<file path="src/rtl/sseg_scan_sched_if.sv">
// sseg_scan_sched_if: banner-side inputs and display-pin outputs of the seven-segment scan scheduler.
interface sseg_scan_sched_if #(parameter int NUM_DIGITS = 8);
    logic                    en;
    logic [4*NUM_DIGITS-1:0] current_disp;
    logic [NUM_DIGITS-1:0]   digit_en;
    logic [3:0]              brightness;
    logic [NUM_DIGITS-1:0]   anode;
    logic [7:0]              cathodes;
    logic                    frame_tick;
    modport master (output en, current_disp, digit_en, brightness, input anode, cathodes, frame_tick);
    modport slave  (input en, current_disp, digit_en, brightness, output anode, cathodes, frame_tick);
endinterface

</file>
<file path="src/rtl/sseg_scan_sched.sv">
// sseg_scan_sched: time-multiplexed 8-digit seven-segment scan with per-slot dead time and brightness window.
// Define SSEG_LEADING_ZERO_BLANK_EN to blank leading zero digits at each frame start.
module sseg_scan_sched #(
    parameter int NUM_DIGITS   = 8,
    parameter int SLOT_CYCLES  = 12500,
    parameter int BLANK_CYCLES = 100
) (
    input  logic               clk,
    input  logic               rst_n,
    sseg_scan_sched_if.slave   bus
);
    localparam int ON_STEP = (SLOT_CYCLES - BLANK_CYCLES) / 16;
    localparam int CW = $clog2(SLOT_CYCLES);
    localparam int DW = $clog2(NUM_DIGITS);
    localparam logic [CW-1:0] SLOT_LAST = CW'(SLOT_CYCLES - 1);
    localparam logic [DW-1:0] DIG_LAST  = DW'(NUM_DIGITS - 1);
    localparam logic [CW:0]   BLANK_W   = (CW+1)'(BLANK_CYCLES);
    localparam logic [6:0] SEG [16] = '{7'h3F, 7'h06, 7'h5B, 7'h4F, 7'h66, 7'h6D, 7'h7D, 7'h07,
                                        7'h7F, 7'h6F, 7'h77, 7'h7C, 7'h39, 7'h5E, 7'h79, 7'h71};

    if (SLOT_CYCLES - BLANK_CYCLES < 16 || BLANK_CYCLES < 1) begin : g_bad_params
        $error("sseg_scan_sched: need SLOT_CYCLES-BLANK_CYCLES >= 16 and BLANK_CYCLES >= 1");
    end

    typedef enum logic {IDLE, SCAN} state_t;
    state_t state, state_n;
    logic [CW-1:0] cnt, cnt_n;
    logic [DW-1:0] digit, digit_n;
    logic [4*NUM_DIGITS-1:0] disp_snap;
    logic [NUM_DIGITS-1:0] den_snap, keep;
    logic [3:0] b_snap;
    logic [CW:0] on_end;
    logic wrap, frame_start, drive;

`ifdef SSEG_LEADING_ZERO_BLANK_EN
    logic seen;
    // Walk from the top digit down; everything above the first non-zero nibble goes dark.
    always_comb begin
        seen = 1'b0;
        keep = '1;
        for (int i = NUM_DIGITS - 1; i > 0; i--) begin
            seen = seen | (bus.current_disp[4*i +: 4] != 4'h0);
            keep[i] = seen;
        end
    end
`else
    assign keep = '1;
`endif

    assign wrap        = cnt == SLOT_LAST;
    assign frame_start = state == SCAN && digit == '0 && cnt == '0;
    assign on_end      = BLANK_W + (CW+1)'((32'(b_snap) + 32'd1) * ON_STEP);
    assign drive       = bus.en && state == SCAN && den_snap[digit]
                         && {1'b0, cnt} >= BLANK_W && {1'b0, cnt} < on_end;

    always_comb begin
        state_n = state;
        cnt_n   = '0;
        digit_n = '0;
        if (state == IDLE) state_n = bus.en ? SCAN : IDLE;
        else if (!bus.en) state_n = IDLE;
        else begin
            cnt_n   = wrap ? '0 : cnt + 1'b1;
            digit_n = !wrap ? digit : (digit == DIG_LAST ? '0 : digit + 1'b1);
        end
    end

    // Outputs are registered from the current window, so pins trail slot_cnt by one cycle.
    always_ff @(posedge clk) begin
        if (!rst_n) begin
            state          <= IDLE;
            cnt            <= '0;
            digit          <= '0;
            disp_snap      <= '0;
            den_snap       <= '0;
            b_snap         <= '0;
            bus.anode      <= '1;
            bus.cathodes   <= '1;
            bus.frame_tick <= 1'b0;
        end else begin
            state          <= state_n;
            cnt            <= cnt_n;
            digit          <= digit_n;
            bus.frame_tick <= state_n == SCAN && digit_n == '0 && cnt_n == '0;
            bus.anode      <= drive ? ~(NUM_DIGITS'(1) << digit) : '1;
            bus.cathodes   <= drive ? ~{1'b0, SEG[disp_snap[{digit, 2'b00} +: 4]]} : '1;
            if (frame_start) begin
                disp_snap <= bus.current_disp;
                den_snap  <= bus.digit_en & keep;
                b_snap    <= bus.brightness;
            end
        end
    end
endmodule

</file>
<file path="src/flat_wrapper.sv">
// flat-port wrapper written by rule: the top's interface ports become plain ports
module sseg_scan_sched_flat 
#(
    parameter int NUM_DIGITS   = 8,
    parameter int SLOT_CYCLES  = 12500,
    parameter int BLANK_CYCLES = 100
)
  (clk, rst_n, bus_en, bus_current_disp, bus_digit_en, bus_brightness, bus_anode, bus_cathodes, bus_frame_tick);
  sseg_scan_sched_if #(.NUM_DIGITS(NUM_DIGITS)) bus_i ();
  input  logic clk;
  input  logic rst_n;
  input wire logic [$bits(bus_i.en)-1:0] bus_en;
  input wire logic [$bits(bus_i.current_disp)-1:0] bus_current_disp;
  input wire logic [$bits(bus_i.digit_en)-1:0] bus_digit_en;
  input wire logic [$bits(bus_i.brightness)-1:0] bus_brightness;
  output wire logic [$bits(bus_i.anode)-1:0] bus_anode;
  output wire logic [$bits(bus_i.cathodes)-1:0] bus_cathodes;
  output wire logic [$bits(bus_i.frame_tick)-1:0] bus_frame_tick;
  assign bus_i.en = bus_en;
  assign bus_i.current_disp = bus_current_disp;
  assign bus_i.digit_en = bus_digit_en;
  assign bus_i.brightness = bus_brightness;
  assign bus_anode = bus_i.anode;
  assign bus_cathodes = bus_i.cathodes;
  assign bus_frame_tick = bus_i.frame_tick;
  sseg_scan_sched #(.NUM_DIGITS(NUM_DIGITS), .SLOT_CYCLES(SLOT_CYCLES), .BLANK_CYCLES(BLANK_CYCLES)) u_core (.clk(clk), .rst_n(rst_n), .bus(bus_i));
endmodule
</file>
<file path="config.mk">
export PLATFORM = asap7
export DESIGN_NAME = sseg_scan_sched_flat
export DESIGN_NICKNAME = d
export VERILOG_FILES = /design/src/rtl/sseg_scan_sched_if.sv /design/src/rtl/sseg_scan_sched.sv /design/src/flat_wrapper.sv
export SDC_FILE = /design/constraint.sdc
export NUM_CORES = 1
export LEC_CHECK = 0
export ABC_CLOCK_PERIOD_IN_PS = 534
export BUFFER_PORTS_ARGS = -buffer_cell BUFx2_ASAP7_75t_R
export CORE_UTILIZATION = 45
export CORNER = TC
export CTS_BUF_LIST = BUFx8_ASAP7_75t_R
export DETAILED_ROUTE_END_ITERATION = 6
export PLACE_DENSITY = 0.66
export SETUP_SLACK_MARGIN = 10.0
export SYNTH_ARGS = -nofsm -noshare
export SYNTH_HDL_FRONTEND = slang
export SYNTH_SLANG_ARGS = --single-unit
</file>
<file path="constraint.sdc">
# times in ps, capacitances in fF
create_clock -name clk -period 534 [get_ports clk]
set_clock_uncertainty 20 [all_clocks]
set_input_delay 53.4 -clock clk [delete_from_list [all_inputs] [get_ports clk]]
set_output_delay 53.4 -clock clk [all_outputs]
set_load 2 [all_outputs]
</file>
==> results.ini, run 1 <==
[power_and_ir_drop]
seq_power_share_pct=50.0
leakage_uw=0.06237
comb_power_share_pct=14.4
vdd_ir_drop_max_v=0.001849
swShare_pct=24.11
p_clk_share_pct=35.6
intPower_uw=284.1
p_per_area_mw_per_mm2=5502
switchingPower_uw=90.27

[die]
fp-row-count=42
die_w_um=13.68
die_area_um2=187.2
coreArea_um2=131.7
start_util_pct=46.64
die_y_um=13.68
io_pins=64

[synth]
ys.flop_type=DFFHQNx1
synth_fp_nets=544
synth_async_sr_flop_share_pct=0
ys_top_cells_by_area=DFFHQNx1 37%, OA211x2 13%, NAND2x1 8.8%
syn_avg_cell_area_um2=0.1236
ys_types=33
synth_top_area_share_pct=37.04
synth_area_leader_cell=DFFHQNx1
synth_area_um2=61.41
synthCells=497
ys_ff_latch=78
yosysWarningCount=1
yosysSeqAreaShare_pct=37.04

[global_route]
grt.total_usage_pct=7.850
grt_pass1_vias=4096
grt_pass1_wl_um=1948
grt_max_degree=65
overflow=0

[clock_tree]
cts_tree=done
clk_latency_ps=55
clock-sinks=78
cts_setup_buffers=0
clk_pin_slew_worst_paths_ps=16
cts_resized=0
clock_path_buffers=2
ctsHoldBuffers=0
numCtsBuffers=9
h-tree-depth=3
cts-root-buf=BUFx8

[place]
portBuffers=62
hpwlAfterDp_um=825.7
routabilityCongestion=0.5251

[worst_setup_path]
cp_max_fo=16
worstPathCellList=OA211x2, AO221x1, AO222x2, OA211x2, OAI21x1, AO211x2
crit_slowest_cell=DFFHQNx1
crit_path_end_kind=flop
slowest_delay_ps=105
crit_top_cell=OA211x2
crit_type=reg2reg
crit_required_ps=555
cp.arrival_ps=448
critical_path.startpoint_type=flop

[sta]
max_clock_freq_ghz=2.347
setup_viol_count_final=0
hold_violations=0
period_minus_slack_ps=426.1
final.period_utilization_pct=79.80
worst_pin_slew_ps=185.4
max_slew_margin_pct=42.05
rsz0062_at_grt=no
tns_ps=0
maxSlewViolCount=0

[routing]
wl_per_cell_um=1.895
dr.pass1.iters=3
vias=4407
drc_errors=0
detail_route.iter0.violations=111
wirelength_um=1179
vias_per_cell=7.085
antenna_left=0

[run_status]
status=complete, no violations

[cells_and_area]
fill_cells=725
final_core_util_pct=51.69
antenna_cells=0
final_nets=581
syn_to_final_growth_pct=10.83
drive_gt1_share_pct=36.99

[hold_path]
hold_path_class=in2reg

[job]
drv_cap=0

[critical path, delay by kind of cell, from the launching register on]
| family | cells | cell delay (ps) |
|---|---|---|
| compound gates | 6 | 285 |
| flops | 1 | 105 |
[logic make-up after synthesis]
kind of cell | after synthesis | synth area share (%)
flip-flops | 78 | 37.04
XOR/XNOR | 6 | 1.567
AO/OA/AOI/OAI | 158 | 28.89
buffers and inverters | 93 | 8.832
adder cells (fa/ha/maj) | 2 | 0.4274
AND/OR/NAND/NOR | 159 | 23.17
other | 1 | 0.07123
[power groups by stage]
stage                     Sequential [uW]  Combinational [uW]  Clock, uW
after floorplan                       191                46.3          0
after global placement                193                53.1          0
after detailed placement              193                53.5          0
after CTS                             187                53.7        135
after global routing                  187                56.8        140
final                                 187                54.0        133
[layout make-up]
| class | instances | area (um2) | share of cell area (%) |
|---|---|---|---|
| Tie cell | 1 | 0.04374 | 0.06427 |
| Timing Repair Buffer | 70 | 5.263 | 7.734 |
| Tap cell | 84 | 2.449 | 3.599 |
| Multi-Input combinational cell | 325 | 33.20 | 48.78 |
| Clock buffer | 11 | 1.925 | 2.828 |
| Sequential cell | 78 | 22.76 | 33.44 |
| Inverter | 49 | 2.143 | 3.149 |
| Clock inverter | 4 | 0.2770 | 0.4070 |
[registers in the layout, indices dropped and copies added, names as in the netlist]
name / cells
u_core.den_snap: 8
u_core.b_snap: 4
u_core.state: 1
u_core.bus.cathodes: 7
u_core.digit: 3
u_core.cnt: 14
u_core.bus.frame_tick: 1
u_core.disp_snap: 32
u_core.bus.anode: 8
[stage by stage]
step / cell area (um2) / cells / total power [uW] / worst slack (ps) / hold slack (ps)
2_1_floorplan: 61.41 / 497 / 237.3 / 148.7 / 40.43
3_3_place_gp: 65.79 / 606 / 245.9 / 113.4 / 49.23
3_5_place_dp: 65.79 / 606 / 246.4 / 107.4 / 49.82
4_1_cts: 67.99 / 621 / 375.8 / 109.7 / 0.7837
5_1_grt: 68.06 / 622 / 384.3 / 101.3 / 7.350
6_report: 68.06 / 622 / 374.5 / 107.9 / 9.834
[layout by cell type (no fill, tap or decap), types with 5 or more instances in the layout]
| master | netlist | layout |
|---|---|---|
| DFFHQNx1 | 78 | 77 |
| AND2x2 | 16 | 16 |
| OA21x2 | 8 | 8 |
| AND3x1 | 30 | 30 |
| OR3x1 | 29 | 29 |
| AO22x1 | 5 | 5 |
| AO21x1 | 48 | 48 |
| BUFx3 | 2 | 6 |
| AND4x1 | 7 | 7 |
| OAI21x1 | 9 | 9 |
| INVx1 | 49 | 50 |
| OA211x2 | 71 | 71 |
| OR4x1 | 6 | 6 |
| OR2x2 | 6 | 6 |
| BUFx8 | 0 | 11 |
| BUFx2 | 41 | 63 |
| NAND2x1 | 62 | 62 |
[layer usage]
metal / up-vias / track usage [%] / wire length (um)
M7: - / 0 / 0
M5: 0 / 2.841 / 39
M2: 2358 / 18.05 / 487
M1: 1824 / - / -
M6: 0 / 0 / 0
M4: 39 / 2.704 / 89
M3: 186 / 14.85 / 563
[synth_stat cells (2+ instances only)]
cell and number:
DFFHQNx1 78, OA211x2 71, NAND2x1 62, INVx1 49, AO21x1 48, BUFx2 41, AND3x1 30, OR3x1 29
AND2x2 16, OAI21x1 9, OA21x2 8, AND4x1 7, OR2x2 6, OR4x1 6, AO22x1 5, AO211x2 3
AOI22x1 3, OAI22x1 3, XNOR2x2 3, XOR2x2 3, AO221x1 2, AO32x1 2, BUFx3 2, MAJx2 2
[worst paths after layout]
kind / startpoint / endpoint / slack (ps) / cells past startpoint
setup reg to reg: u_core.b_snap[0]$_SDFFE_PN0P_ / u_core.bus.cathodes[6]$_SDFF_PN1_ / 108 / 6
hold / removal: bus_current_disp[17] / u_core.disp_snap[17]$_SDFFE_PN0P_ / 10 / 2
setup / recovery: u_core.b_snap[0]$_SDFFE_PN0P_ / u_core.bus.cathodes[6]$_SDFF_PN1_ / 108 / 6
hold reg to reg: u_core.state$_SDFF_PN0_ / u_core.bus.frame_tick$_SDFF_PN0_ / 50 / 1
No activity file was read; power rests on OpenSTA's default activity.
==> run 2: changes to the inputs <==
--- a/config.mk
+++ b/config.mk
@@ -5,7 +5,7 @@
 export SDC_FILE = /design/constraint.sdc
 export NUM_CORES = 1
 export LEC_CHECK = 0
-export ABC_CLOCK_PERIOD_IN_PS = 534
+export ABC_CLOCK_PERIOD_IN_PS = 420
 export BUFFER_PORTS_ARGS = -buffer_cell BUFx2_ASAP7_75t_R
 export CORE_UTILIZATION = 45
 export CORNER = TC
==> constraint.sdc (replaced) <==
# times in ps, capacitances in fF
create_clock -name clk -period 420 [get_ports clk]
set_clock_uncertainty 20 [all_clocks]
set_input_delay 42 -clock clk [delete_from_list [all_inputs] [get_ports clk]]
set_output_delay 42 -clock clk [all_outputs]
set_load 2 [all_outputs]
==> results.ini, run 2 (synthesis results as in run 1) <==
[global_route]
overflow=0  ; unchanged
grt_max_degree=47  ; -28%
grt.total_usage_pct=8.078  ; +0.23 points
grt_pass1_wl_um=2020  ; +3.7%
grt_pass1_vias=4329  ; +5.7%

[routing]
vias=4742  ; +7.6%
wirelength_um=1249  ; +5.9%
antenna_left=0  ; unchanged
drc_errors=0  ; unchanged
detail_route.iter0.violations=98  ; -12%
vias_per_cell=6.953  ; -1.9%
wl_per_cell_um=1.831  ; -3.4%
dr.pass1.iters=4  ; +1

[power_and_ir_drop]
seq_power_share_pct=49.0  ; -1.0 points
leakage_uw=0.06838  ; +9.6%
vdd_ir_drop_max_v=0.002674  ; +45%
p_clk_share_pct=34.8  ; -0.8 points
comb_power_share_pct=16.3  ; +1.9 points
switchingPower_uw=121.9  ; +35%
intPower_uw=361.5  ; +27%
power.total_uw=483.4  ; +29%
swShare_pct=25.21  ; +1.1 points
p_per_area_mw_per_mm2=6651  ; +21%

[cells_and_area]
mostFrequentLayoutCells=107 x BUFx2, 77 x DFFHQNx1, 71 x OA211x2
top_register=u_core.disp_snap
antenna_cells=0  ; unchanged
final_common_cell=BUFx2
reg_top3=u_core.disp_snap (32), u_core.cnt (14)
syn_to_final_growth_pct=18.35
final_nets=640  ; +10%
drive_gt1_share_pct=43.48  ; +6.5 points
largest_register_ffs=32  ; unchanged

[place]
post-place-ws_ps=25.67  ; -81.69 ps
portBuffers=62  ; unchanged
hpwlAfterDp_um=882.7  ; +6.9%
routabilityCongestion=0.5425  ; +3.3%

[die]
fp-row-count=42  ; unchanged
io_pins=64  ; unchanged
coreArea_um2=131.7  ; unchanged
die_area_um2=187.2  ; unchanged
die_y_um=13.68  ; unchanged
die_w_um=13.68  ; unchanged
start_util_pct=46.64  ; unchanged

[sta]
hold_violations=0  ; unchanged
worst_pin_slew_ps=102.0  ; -83.45 ps
final.period_utilization_pct=93.50  ; +14 points
maxSlewViolCount=0  ; unchanged
setup_viol_count_final=0  ; unchanged
tns_ps=0  ; unchanged
rsz0062_at_grt=no
setup_slack_ps=27.32  ; -80.57 ps
period_minus_slack_ps=392.7  ; -33.43 ps
max_clock_freq_ghz=2.547  ; +8.5%
max_slew_margin_pct=68.13  ; +26 points

[clock_tree]
clock_path_buffers=2  ; unchanged
h-tree-depth=3  ; unchanged
clk_pin_slew_worst_paths_ps=19  ; +2 ps
numCtsBuffers=9  ; unchanged
cts-root-buf=BUFx8
cts_tree=done
clock-sinks=78  ; unchanged
clk_latency_ps=55  ; about the same
cts_resized=0  ; unchanged
ctsHoldBuffers=44  ; +44
cts_setup_buffers=0  ; unchanged

[run_status]
status=complete, no violations

[worst_setup_path]
cp_max_fo=14  ; -2
crit_type=reg2reg
cp.arrival_ps=422  ; -26 ps
crit_path_end_kind=flop
crit_required_ps=449  ; -106 ps
critical_path.startpoint_type=flop

[hold_path]
hold_path_class=in2reg

[job]
drv_cap=0  ; unchanged

-- run 2: cell types whose count changed in the layout (fill, tap and decap cells not counted), sizes merged --
cell and delta:
BUF +58, INV +2
-- run 2: worst max-delay path: stages, from the launching register on --
cell      delay, ps
DFFHQNx1         84
INVx1            58
OA211x2          61
OR3x1            35
NAND2x1          39
XNOR2x2          45
AO21x1           19
AO22x1           25
-- run 2: layer usage --
metal  up-vias  track usage, %  wire [um]
M7           -               0          0
M6           0               0          0
M5           0           2.559         39
M4          44           2.745         92
M3         224           14.58        577
M2        2531           19.76        540
M1        1943               -          -
-- run 2: metrics by stage --
| step | utilization, % | instance area [um2] | hold slack (ps) | instances |
|---|---|---|---|---|
| global placement | 51.05 | 67.21 | 49.13 | 621 |
| CTS | 55.15 | 72.61 | 1.005 | 681 |
| finish | 55.20 | 72.68 | 6.043 | 682 |
| floorplan | - | 61.41 | 29.03 | 497 |
| detailed placement | 51.05 | 67.21 | 49.53 | 621 |
| global route | 55.20 | 72.68 | 5.767 | 682 |
-- run 2: final cells by class --
cell class,count,area (um2)
clock buffers,10,1.750
flip-flops and latches,78,22.76
repair buffers,129,9.900
clock inverters,6,0.4374
inverters,49,2.143
tie cells,1,0.04374
well taps,84,2.449
fillers,717,58.98
multi-input cells,325,33.20
-- run 2: power by group through the flow --
stage          Combinational (uW)  Clock, uW  Sequential [uW]
2_1_floorplan                58.9          0              243
3_3_place_gp                 70.9          0              244
3_5_place_dp                 71.2          0              244
4_1_cts                      78.2        169              237
5_1_grt                      82.3        176              237
6_report                     78.6        168              237
-- run 2: worst paths after layout --
path                                             to  slack, ps  cells after the start                  startpoint
setup / recovery  u_core.bus.cathodes[3]$_SDFF_PN1_         27                      7  u_core.digit[0]$_SDFF_PN0_
hold / removal              u_core.state$_SDFF_PN0_          6                      3                      bus_en
setup reg to reg  u_core.bus.cathodes[3]$_SDFF_PN1_         27                      7  u_core.digit[0]$_SDFF_PN0_
hold reg to reg    u_core.bus.frame_tick$_SDFF_PN0_         49                      1     u_core.state$_SDFF_PN0_
